[src/rtl/reorder_frame_ctrl.sv]
// Ping-pong frame controller for the bit-reversal reorder buffer (two 512-point shift-register banks).
// Latency: shift_en/beat_idx one cycle after beat accept; frame valid two cycles after its last beat.
// Backpressure: in_ready drops while the write bank is FULL/READY; beats offered then are dropped and flagged.
//
// Ports:
//   clk, rstn          clock (rising edge) and asynchronous active-low reset
//   in_valid/in_ready  upstream beat strobe / write bank can take a beat
//   shift_en, beat_idx one-hot bank shift enable and beat index, one-cycle pulse per accepted beat
//   out_valid/out_ready read bank holds a complete frame / downstream consumes it
//   rd_bank            bank steering the bit-reversal output mux
//   flush, clr_err     synchronous abort of all frames / clear of sticky overflow
//   overflow, frame_cnt sticky drop flag / count of delivered frames (wraps)

module reorder_frame_ctrl #(
    parameter int BEATS  = 16,
    parameter int FCNT_W = 16,
    localparam int IDX_W = $clog2(BEATS)
) (
    input  logic              clk,
    input  logic              rstn,
    input  logic              in_valid,
    output logic              in_ready,
    output logic [1:0]        shift_en,
    output logic [IDX_W-1:0]  beat_idx,
    output logic              out_valid,
    input  logic              out_ready,
    output logic              rd_bank,
    input  logic              flush,
    input  logic              clr_err,
    output logic              overflow,
    output logic [FCNT_W-1:0] frame_cnt
);

    // Per-bank lifecycle. FULL lasts exactly one cycle so the final shift
    // (registered one cycle after the last accept) has landed in the bank
    // before the frame is advertised as READY.
    typedef enum logic [1:0] {
        B_EMPTY   = 2'd0,
        B_FILLING = 2'd1,
        B_FULL    = 2'd2,
        B_READY   = 2'd3
    } bank_st_t;

    bank_st_t         bank_st [0:1];
    logic             wr_bank;
    logic [IDX_W-1:0] cnt;

    logic wr_open;
    logic accept;
    logic last_beat;
    logic release_frame;

    // Write-side and read-side decode from registered bank state.
    // in_ready is gated with rstn so it reads 0 for the whole reset window.
    always_comb begin
        wr_open       = (bank_st[wr_bank] == B_EMPTY) || (bank_st[wr_bank] == B_FILLING);
        in_ready      = rstn & wr_open & ~flush;
        accept        = in_valid & in_ready;
        last_beat     = (cnt == IDX_W'(BEATS - 1));
        out_valid     = (bank_st[rd_bank] == B_READY);
        release_frame = out_valid & out_ready & ~flush;
    end

    always_ff @(posedge clk or negedge rstn) begin
        if (!rstn) begin
            bank_st[0] <= B_EMPTY;
            bank_st[1] <= B_EMPTY;
            wr_bank    <= 1'b0;
            rd_bank    <= 1'b0;
            cnt        <= '0;
            shift_en   <= 2'b00;
            beat_idx   <= '0;
            overflow   <= 1'b0;
            frame_cnt  <= '0;
        end else if (flush) begin
            // Abort everything in flight, including a shift for a beat that
            // would otherwise have been accepted this cycle. frame_cnt and
            // overflow survive; beats offered during flush are not flagged.
            bank_st[0] <= B_EMPTY;
            bank_st[1] <= B_EMPTY;
            wr_bank    <= 1'b0;
            rd_bank    <= 1'b0;
            cnt        <= '0;
            shift_en   <= 2'b00;
            beat_idx   <= '0;
            if (clr_err) begin
                overflow <= 1'b0;
            end
        end else begin
            // One-cycle shift pulse towards the bank that took the beat.
            shift_en <= accept ? (wr_bank ? 2'b10 : 2'b01) : 2'b00;
            if (accept) begin
                beat_idx <= cnt;
            end

            // FULL banks become READY one cycle after the last beat's shift.
            for (int b = 0; b < 2; b++) begin
                if (bank_st[b] == B_FULL) begin
                    bank_st[b] <= B_READY;
                end
            end

            // Release and fill always touch different banks: the read bank
            // is READY while the write bank is EMPTY/FILLING, so both
            // updates can land in the same cycle without conflict.
            if (release_frame) begin
                bank_st[rd_bank] <= B_EMPTY;
                rd_bank          <= ~rd_bank;
                frame_cnt        <= frame_cnt + FCNT_W'(1);
            end

            if (accept) begin
                if (last_beat) begin
                    bank_st[wr_bank] <= B_FULL;
                    wr_bank          <= ~wr_bank;
                    cnt              <= '0;
                end else begin
                    bank_st[wr_bank] <= B_FILLING;
                    cnt              <= cnt + IDX_W'(1);
                end
            end

            // Setting wins over a simultaneous clear so no drop goes unseen.
            if (in_valid && !in_ready) begin
                overflow <= 1'b1;
            end else if (clr_err) begin
                overflow <= 1'b0;
            end
        end
    end

endmodule

[config.mk]
export PLATFORM = asap7
export DESIGN_NAME = reorder_frame_ctrl
export DESIGN_NICKNAME = d
export VERILOG_FILES = /design/src/rtl/reorder_frame_ctrl.sv
export SDC_FILE = /design/constraint.sdc
export NUM_CORES = 1
export LEC_CHECK = 0
export CAP_MARGIN = 20
export CORE_ASPECT_RATIO = 2
export CORE_UTILIZATION = 49
export CORNER = TC
export DETAILED_ROUTE_END_ITERATION = 6
export DONT_BUFFER_PORTS = 1
export PLACE_DENSITY_LB_ADDON = 0.2
export SLEW_MARGIN = 10
export SYNTH_ARGS = -nofsm -noshare
export SYNTH_HDL_FRONTEND = slang
export SYNTH_SLANG_ARGS = --single-unit
[constraint.sdc]
# times in ps, capacitances in fF
create_clock -name clk -period 250 [get_ports clk]
set_clock_uncertainty 10 [all_clocks]
set_input_delay 12.5 -clock clk [delete_from_list [all_inputs] [get_ports clk]]
set_output_delay 12.5 -clock clk [all_outputs]
set_load 2 [all_outputs]
==> run metrics, run 1 <==
outcome=complete, no violations; Via density=5.66; Post-DP HPWL=395 µm; crit path max fanout=6; Synth area leaders=DFFASRHQNx1 (47%), INVx1 (5.4%), AND3x1 (4.9%); Multi-input gate area=12.0 µm²; H-tree levels=2; CP startpoint kind=register; latest clock arrival within the worst-skew pair=52 ps; CTS tree=built; drt first pass iters=3; RSZ-0062 raised after global routing=yes; top cell type by total area after synthesis=DFFASRHQNx1; Pwr Density=6720 nW/µm²; Post-synth ARST share=100%; mapped cell area=26.7 µm²; grt ovf=0; Critical Path Sink Type=register; worst path arrival time=273 ps; 1st-iter DRT viols=35; M2 Use GR=12.3%; die footprint=89.7 µm²; die extent in y=12.4 µm; FILL cells=298; Synth Instances=182; Placement Setup Slack=6.29 ps; ys flop type=DFFASRHQNx1; Post-DRT Antenna Nets=0; Port Buffers=0; Fin. Hold Viols=0; Layout area overhead=28.6%; via count=1892; Slew Limit Fails=0; VDD IR max=0.00370 V; GRT Resource Usage Total=7.81%; nets@finish=264; Routed Wire Length=548 µm; M4 GRT Util=2.52%; CTS buffer count=5; Seq cells post-synth=33; num rows=38; DR WL/cell=1.64 µm; GRT Max-Usage Layer=M3; worst slew pin tran=142 ps; Hold Crit Class=in -> reg; register area share after synthesis=46.9%; Finished Cell Area=34.3 µm²; Die W=7.21 µm; antenna cells=0; Synth Area per Inst=0.146 µm²; share of cells above drive strength 1=29.8%; core area=53.2 µm²; Synth top area share=46.9%; FMAX=4030 MHz; TritonCTS Sinks=33; worst slew margin relative to its limit=55.7%; Initial Utilization=50.1%; first-pass GRT wire length=866 µm; Placement Cell Area=31.5 µm²; Root Buffer=BUFx2; gpl congestion=0.522; vias in the first global route=1883; Total Power=230 µW; CP Class=reg -> reg; Final Setup Violations=0; Req. time, crit path=275 ps; I/O Pins=32; final setup margin=1.99 ps; pin count of the biggest net entering global routing=34; fin crit share=99.2%; yosys warns=1; Clock Tree Buf Depth=2; post-route DRC violation count=0; register area=12.5 µm²; Unique masters post-synth=29; minimum clock period=248 ps; M3 GRT Util=19.5%; maxcap violations=0; r2r setup slk=2 ps; Lkg Pwr=0.0284 µW; clk slew on worst S/H paths=30 ps
==> per-stage QoR <==
step | setup TNS, ps | hold WS, ps | util (%) | instances
floorplan | -67.6 | -18.7 | - | 214
global placement | 0 | -17.9 | 59.2 | 304
detailed placement | 0 | -17.9 | 59.2 | 304
CTS | 0 | 3.15 | 63.0 | 329
global route | -9.92 | 0.918 | 64.4 | 334
finish | 0 | 3.26 | 64.4 | 334
==> cell families after synthesis <==
kind of cell / share of synthesized area (%)
compound gates: 8.75
flops: 46.9
xor+xnor: 9.41
buf+inv: 9.08
simple gates: 25.7
other cells: 0.164
==> synth_stat cells (3+ instances only) <==
cell	instances
OR4x1	5
OR5x1	3
AOI21x1	6
AO21x1	8
BUFx2	5
AO32x1	4
XNOR2x1	7
NAND2x1	5
OR3x1	6
OR2x2	6
XNOR2x2	8
AND3x1	15
DFFASRHQNx1	33
NOR2x1	13
AND4x1	8
INVx1	33
==> sequential cells by signal, summed over array words and instances (netlist names) <==
name,flops
bank_st,4
wr_bank,1
cnt,4
rd_bank,1
beat_idx,4
shift_en,2
frame_cnt,16
overflow,1
==> cell usage in the layout (no fill, tap or decap), types with 3 or more instances in the layout <==
master	netlist	final
NOR2x1	13	13
BUFx3	1	26
INVx1	33	33
TIEHIx1	1	33
OR4x1	5	5
BUFx6f	1	4
XNOR2x2	8	8
XNOR2x1	7	7
AND3x1	15	14
BUFx2	5	21
AOI21x1	6	6
AND4x1	8	8
NAND2x1	5	5
AO32x1	4	4
DFFASRHQNx1	33	33
OR5x1	3	3
AO21x1	8	7
OR3x1	6	6
OR2x2	6	6
==> critical path: stages, from the launching register on <==
cell         delay, ps
DFFASRHQNx1         71
NOR2x1              19
AND4x1              41
BUFx6f              23
AND5x2              41
XNOR2x2             23
==> final timing paths <==
path,from,endpoint,cells after the start
max in group asynchronous,rstn,frame_cnt[6]$_DFFE_PN0P_,3
hold reg to reg,frame_cnt[15]$_DFFE_PN0P_,frame_cnt[15]$_DFFE_PN0P_,1
hold / removal,rstn,shift_en[0]$_DFF_PN0_,3
setup reg to reg,frame_cnt[2]$_DFFE_PN0P_,frame_cnt[7]$_DFFE_PN0P_,5
min in group asynchronous,rstn,frame_cnt[10]$_DFFE_PN0P_,3
setup / recovery,frame_cnt[2]$_DFFE_PN0P_,frame_cnt[7]$_DFFE_PN0P_,5
==> area by class of cell <==
type	count	area share [%]
Clock buffer	7	1.79
Timing Repair Buffer	45	11.5
Inverter	35	4.55
Multi-Input combinational cell	105	35.0
Sequential cell	33	36.5
Tap cell	76	6.47
Tie cell	33	4.21
==> power breakdown <==
part	switching (µW)	internal, µW	leakage (µW)
Sequential	1.97	112	0.00572
Combinational	18.3	9.72	0.0221
Clock	50.5	37.6	0.000648
==> per-layer routing <==
layer / wire length [µm] / part of all wire, % / up-vias
M3: 334 / 61 / 83
M2: 152 / 28 / 1072
M1: - / - / 710
M5: 24 / 4.4 / 0
M4: 37 / 6.8 / 27
M6: 0 / 0 / 0
M7: 0 / 0 / -
==> timing repair <==
action,4_1_cts,5_1_grt
setup endpoints to repair,2,3
pin swaps,1,3
setup buffers,2,5
hold endpoints to repair,54,0
cloned,0,1
gates resized for setup,2,5
hold buffers,16,0
Note: power is estimated with default switching activity, not from simulation.
==> run 2, diff against run 1 <==
Settings changed: ABC_AREA set to 1, CORE_UTILIZATION 49 to 54.
==> run 2 against run 1 <==
The flow now finishes with violations (setup timing). Sequential power is 11% lower. Fmax is 1.9% lower. Flip-flop and latch count stayed put. Final cell count is 0.60% lower. Total power is 2.8% higher. Clock-buffer cell count stayed put. Sequential share of layout area is 0.23 points lower.
==> run metrics, run 2 <==
commonest non-fill, non-tap cell in the layout=INVx1; CP startpoint kind=register; Die W=6.99 µm; grt ovf=0; vias in the first global route=1780; Post-DP HPWL=380 µm; via count=1702; first-pass GRT wire length=811 µm; 1st-iter DRT viols=37; CTS tree=built; Layout Cells excl Fill=332; Post-DRT Antenna Nets=0; die footprint=83.8 µm²; Layout area overhead=28.0%; FMAX=3950 MHz; Switching Fraction=30.7%; Clock Tree Buf Depth=2; delay-heaviest family, CP=flip-flops; Synth Area per Inst=0.150 µm²; Worst path max stage delay=82 ps; final setup margin=-2.85 ps; Int Power=164 µW; max FFs per register=16; worst slew pin tran=145 ps; minimum clock period=253 ps; Synth top area share=46.4%; Final Setup Violations=7; RSZ-0062 raised after global routing=yes; worst slew margin relative to its limit=54.8%; drt first pass iters=4; Seq cells post-synth=33; Post-synth ARST share=100%; CP Cell Sequence=INVx3 -> NAND2x1 -> AOI21x1 -> BUFx3 -> AND2x2 -> XOR2x2; core area=48.3 µm²; nets@finish=265; Slew Limit Fails=0; I/O Pins=32; latest clock arrival within the worst-skew pair=52 ps; yosys warns=1; Via density=5.13; Fin. Hold Viols=0; Req. time, crit path=276 ps; fin crit share=101%; pin count of the biggest net entering global routing=34; Pwr Density=6860 nW/µm²; clk slew on worst S/H paths=34 ps; antenna cells=0; CP max stage cell=DFFASRHQNx1; Root Buffer=BUFx2; Critical Path Sink Type=register; GRT Resource Usage Total=7.50%; mapped cell area=26.9 µm²; die extent in y=12.0 µm; H-tree levels=2; register share of total power=42.5%; gpl congestion=0.563; Reg with most FFs=frame_cnt; Unique masters post-synth=34; Clk pwr share=46.8%; Lkg Pwr=0.0275 µW; register area share after synthesis=46.4%; highest-count cells in the layout ignoring fill and taps=INVx1 (34), DFFASRHQNx1 (33), TIEHIx1 (33); share of cells above drive strength 1=36.2%; outcome=finished with violations; FILL cells=258; Synth top cells by count=INVx1 (36), DFFASRHQNx1 (33), NOR2x1 (18); Synth Instances=180; Initial Utilization=55.8%; setup TNS=-12.5 ps; CTS buffer count=5; Hold Crit Class=in -> async; Post-Route Utilization=71.4%; worst path buffer plus inverter count=2; violated checks=setup timing; maxcap violations=0; ys flop type=DFFASRHQNx1; DR WL/cell=1.49 µm; CP Class=reg -> reg; Routed Wire Length=495 µm; Port Buffers=0; VDD IR max=0.00487 V; TritonCTS Sinks=33; worst path arrival time=279 ps; hold_ws=4.07 ps; num rows=36; post-route DRC violation count=0; count leader, synth=INVx1; placed cell count=301; r2r setup slk=-3 ps; Psw=72.8 µW; top cell type by total area after synthesis=DFFASRHQNx1; combinational share of power=10.6%; crit path max fanout=5; Synth area leaders=DFFASRHQNx1 (46%), INVx1 (5.8%), NOR2x1 (5.8%)
run 2: cell types whose count changed after synthesis, sizes merged, moves of 5 or more:
cell	before	now
XOR2	0	9
AND3	16	4
NOR2	13	20
OR3	6	1
OA21	0	5
NAND2	5	17
INV	35	40
OR2	6	0
XNOR2	15	0
AND2	2	11
AND4	8	1
run 2: cell families after synthesis:
| family | after synthesis | synth area share [%] |
|---|---|---|
| compound gates | 28 | 12.1 |
| xor+xnor | 9 | 5.47 |
| buf+inv | 44 | 9.25 |
| flops | 33 | 46.4 |
| other cells | 1 | 0.162 |
| simple gates | 65 | 26.6 |
run 2: tightest hold or removal path, cell delays in order:
cell	delay, ps
BUFx2	13
BUFx2	18
BUFx2	65
run 2: stage by stage:
step	area, µm²	setup WS, ps	total power (µW)
3_3_place_gp	31.8	1.64	121
2_1_floorplan	28.5	0.633	120
5_1_grt	34.5	-9.15	244
6_report	34.5	-2.85	237
3_5_place_dp	31.8	-3.76	121
4_1_cts	34.1	-1.92	236
run 2: worst paths after layout:
kind | from | end | depth (start not counted)
max reg2reg | rd_bank$_DFFE_PN0P_ | frame_cnt[7]$_DFFE_PN0P_ | 6
min reg2reg | beat_idx[1]$_DFFE_PN0P_ | beat_idx[1]$_DFFE_PN0P_ | 1
min | rstn | frame_cnt[14]$_DFFE_PN0P_ | 3
max in group asynchronous | rstn | rd_bank$_DFFE_PN0P_ | 3
min in group clk | clr_err | overflow$_DFF_PN0_ | 5
max | rd_bank$_DFFE_PN0P_ | frame_cnt[7]$_DFFE_PN0P_ | 6
run 2: area by class of cell:
cell class | count | area, µm² | share of cell area, %
Tie cell | 33 | 1.44 | 4.18
Tap cell | 72 | 2.10 | 6.09
Timing Repair Buffer | 44 | 3.63 | 10.5
Clock inverter | 1 | 0.0875 | 0.254
Clock buffer | 7 | 0.773 | 2.24
Sequential cell | 33 | 12.5 | 36.3
Multi-Input combinational cell | 102 | 12.1 | 35.0
Inverter | 40 | 1.88 | 5.45
run 2: what timing repair did:
item	4_1_cts	5_1_grt
gates cloned	0	0
hold buffers	15	4
setup buffers	4	0
endpoints found under the hold margin	52	7
pin swaps	5	2
setup endpoints to repair	7	14
gates resized for setup	1	1
run 2: power groups by stage:
stage | Sequential [µW] | Clock, µW | Combinational, µW
6_report | 101 | 111 | 25.2
5_1_grt | 101 | 117 | 26.5
4_1_cts | 101 | 112 | 23.1
3_5_place_dp | 104 | 0 | 16.8
3_3_place_gp | 104 | 0 | 16.7
2_1_floorplan | 105 | 0 | 15.5
run 2: layer usage:
| layer | share of wire [%] | routed length [µm] | vias up | global-route usage, % |
|---|---|---|---|---|
| M1 | - | - | 668 | - |
| M2 | 27 | 133 | 933 | 11.6 |
| M7 | 0 | 0 | - | 0 |
| M3 | 61 | 301 | 76 | 18.8 |
| M5 | 4.6 | 23 | 0 | 2.66 |
| M4 | 7.3 | 36 | 25 | 2.60 |
| M6 | 0 | 0 | 0 | 0 |
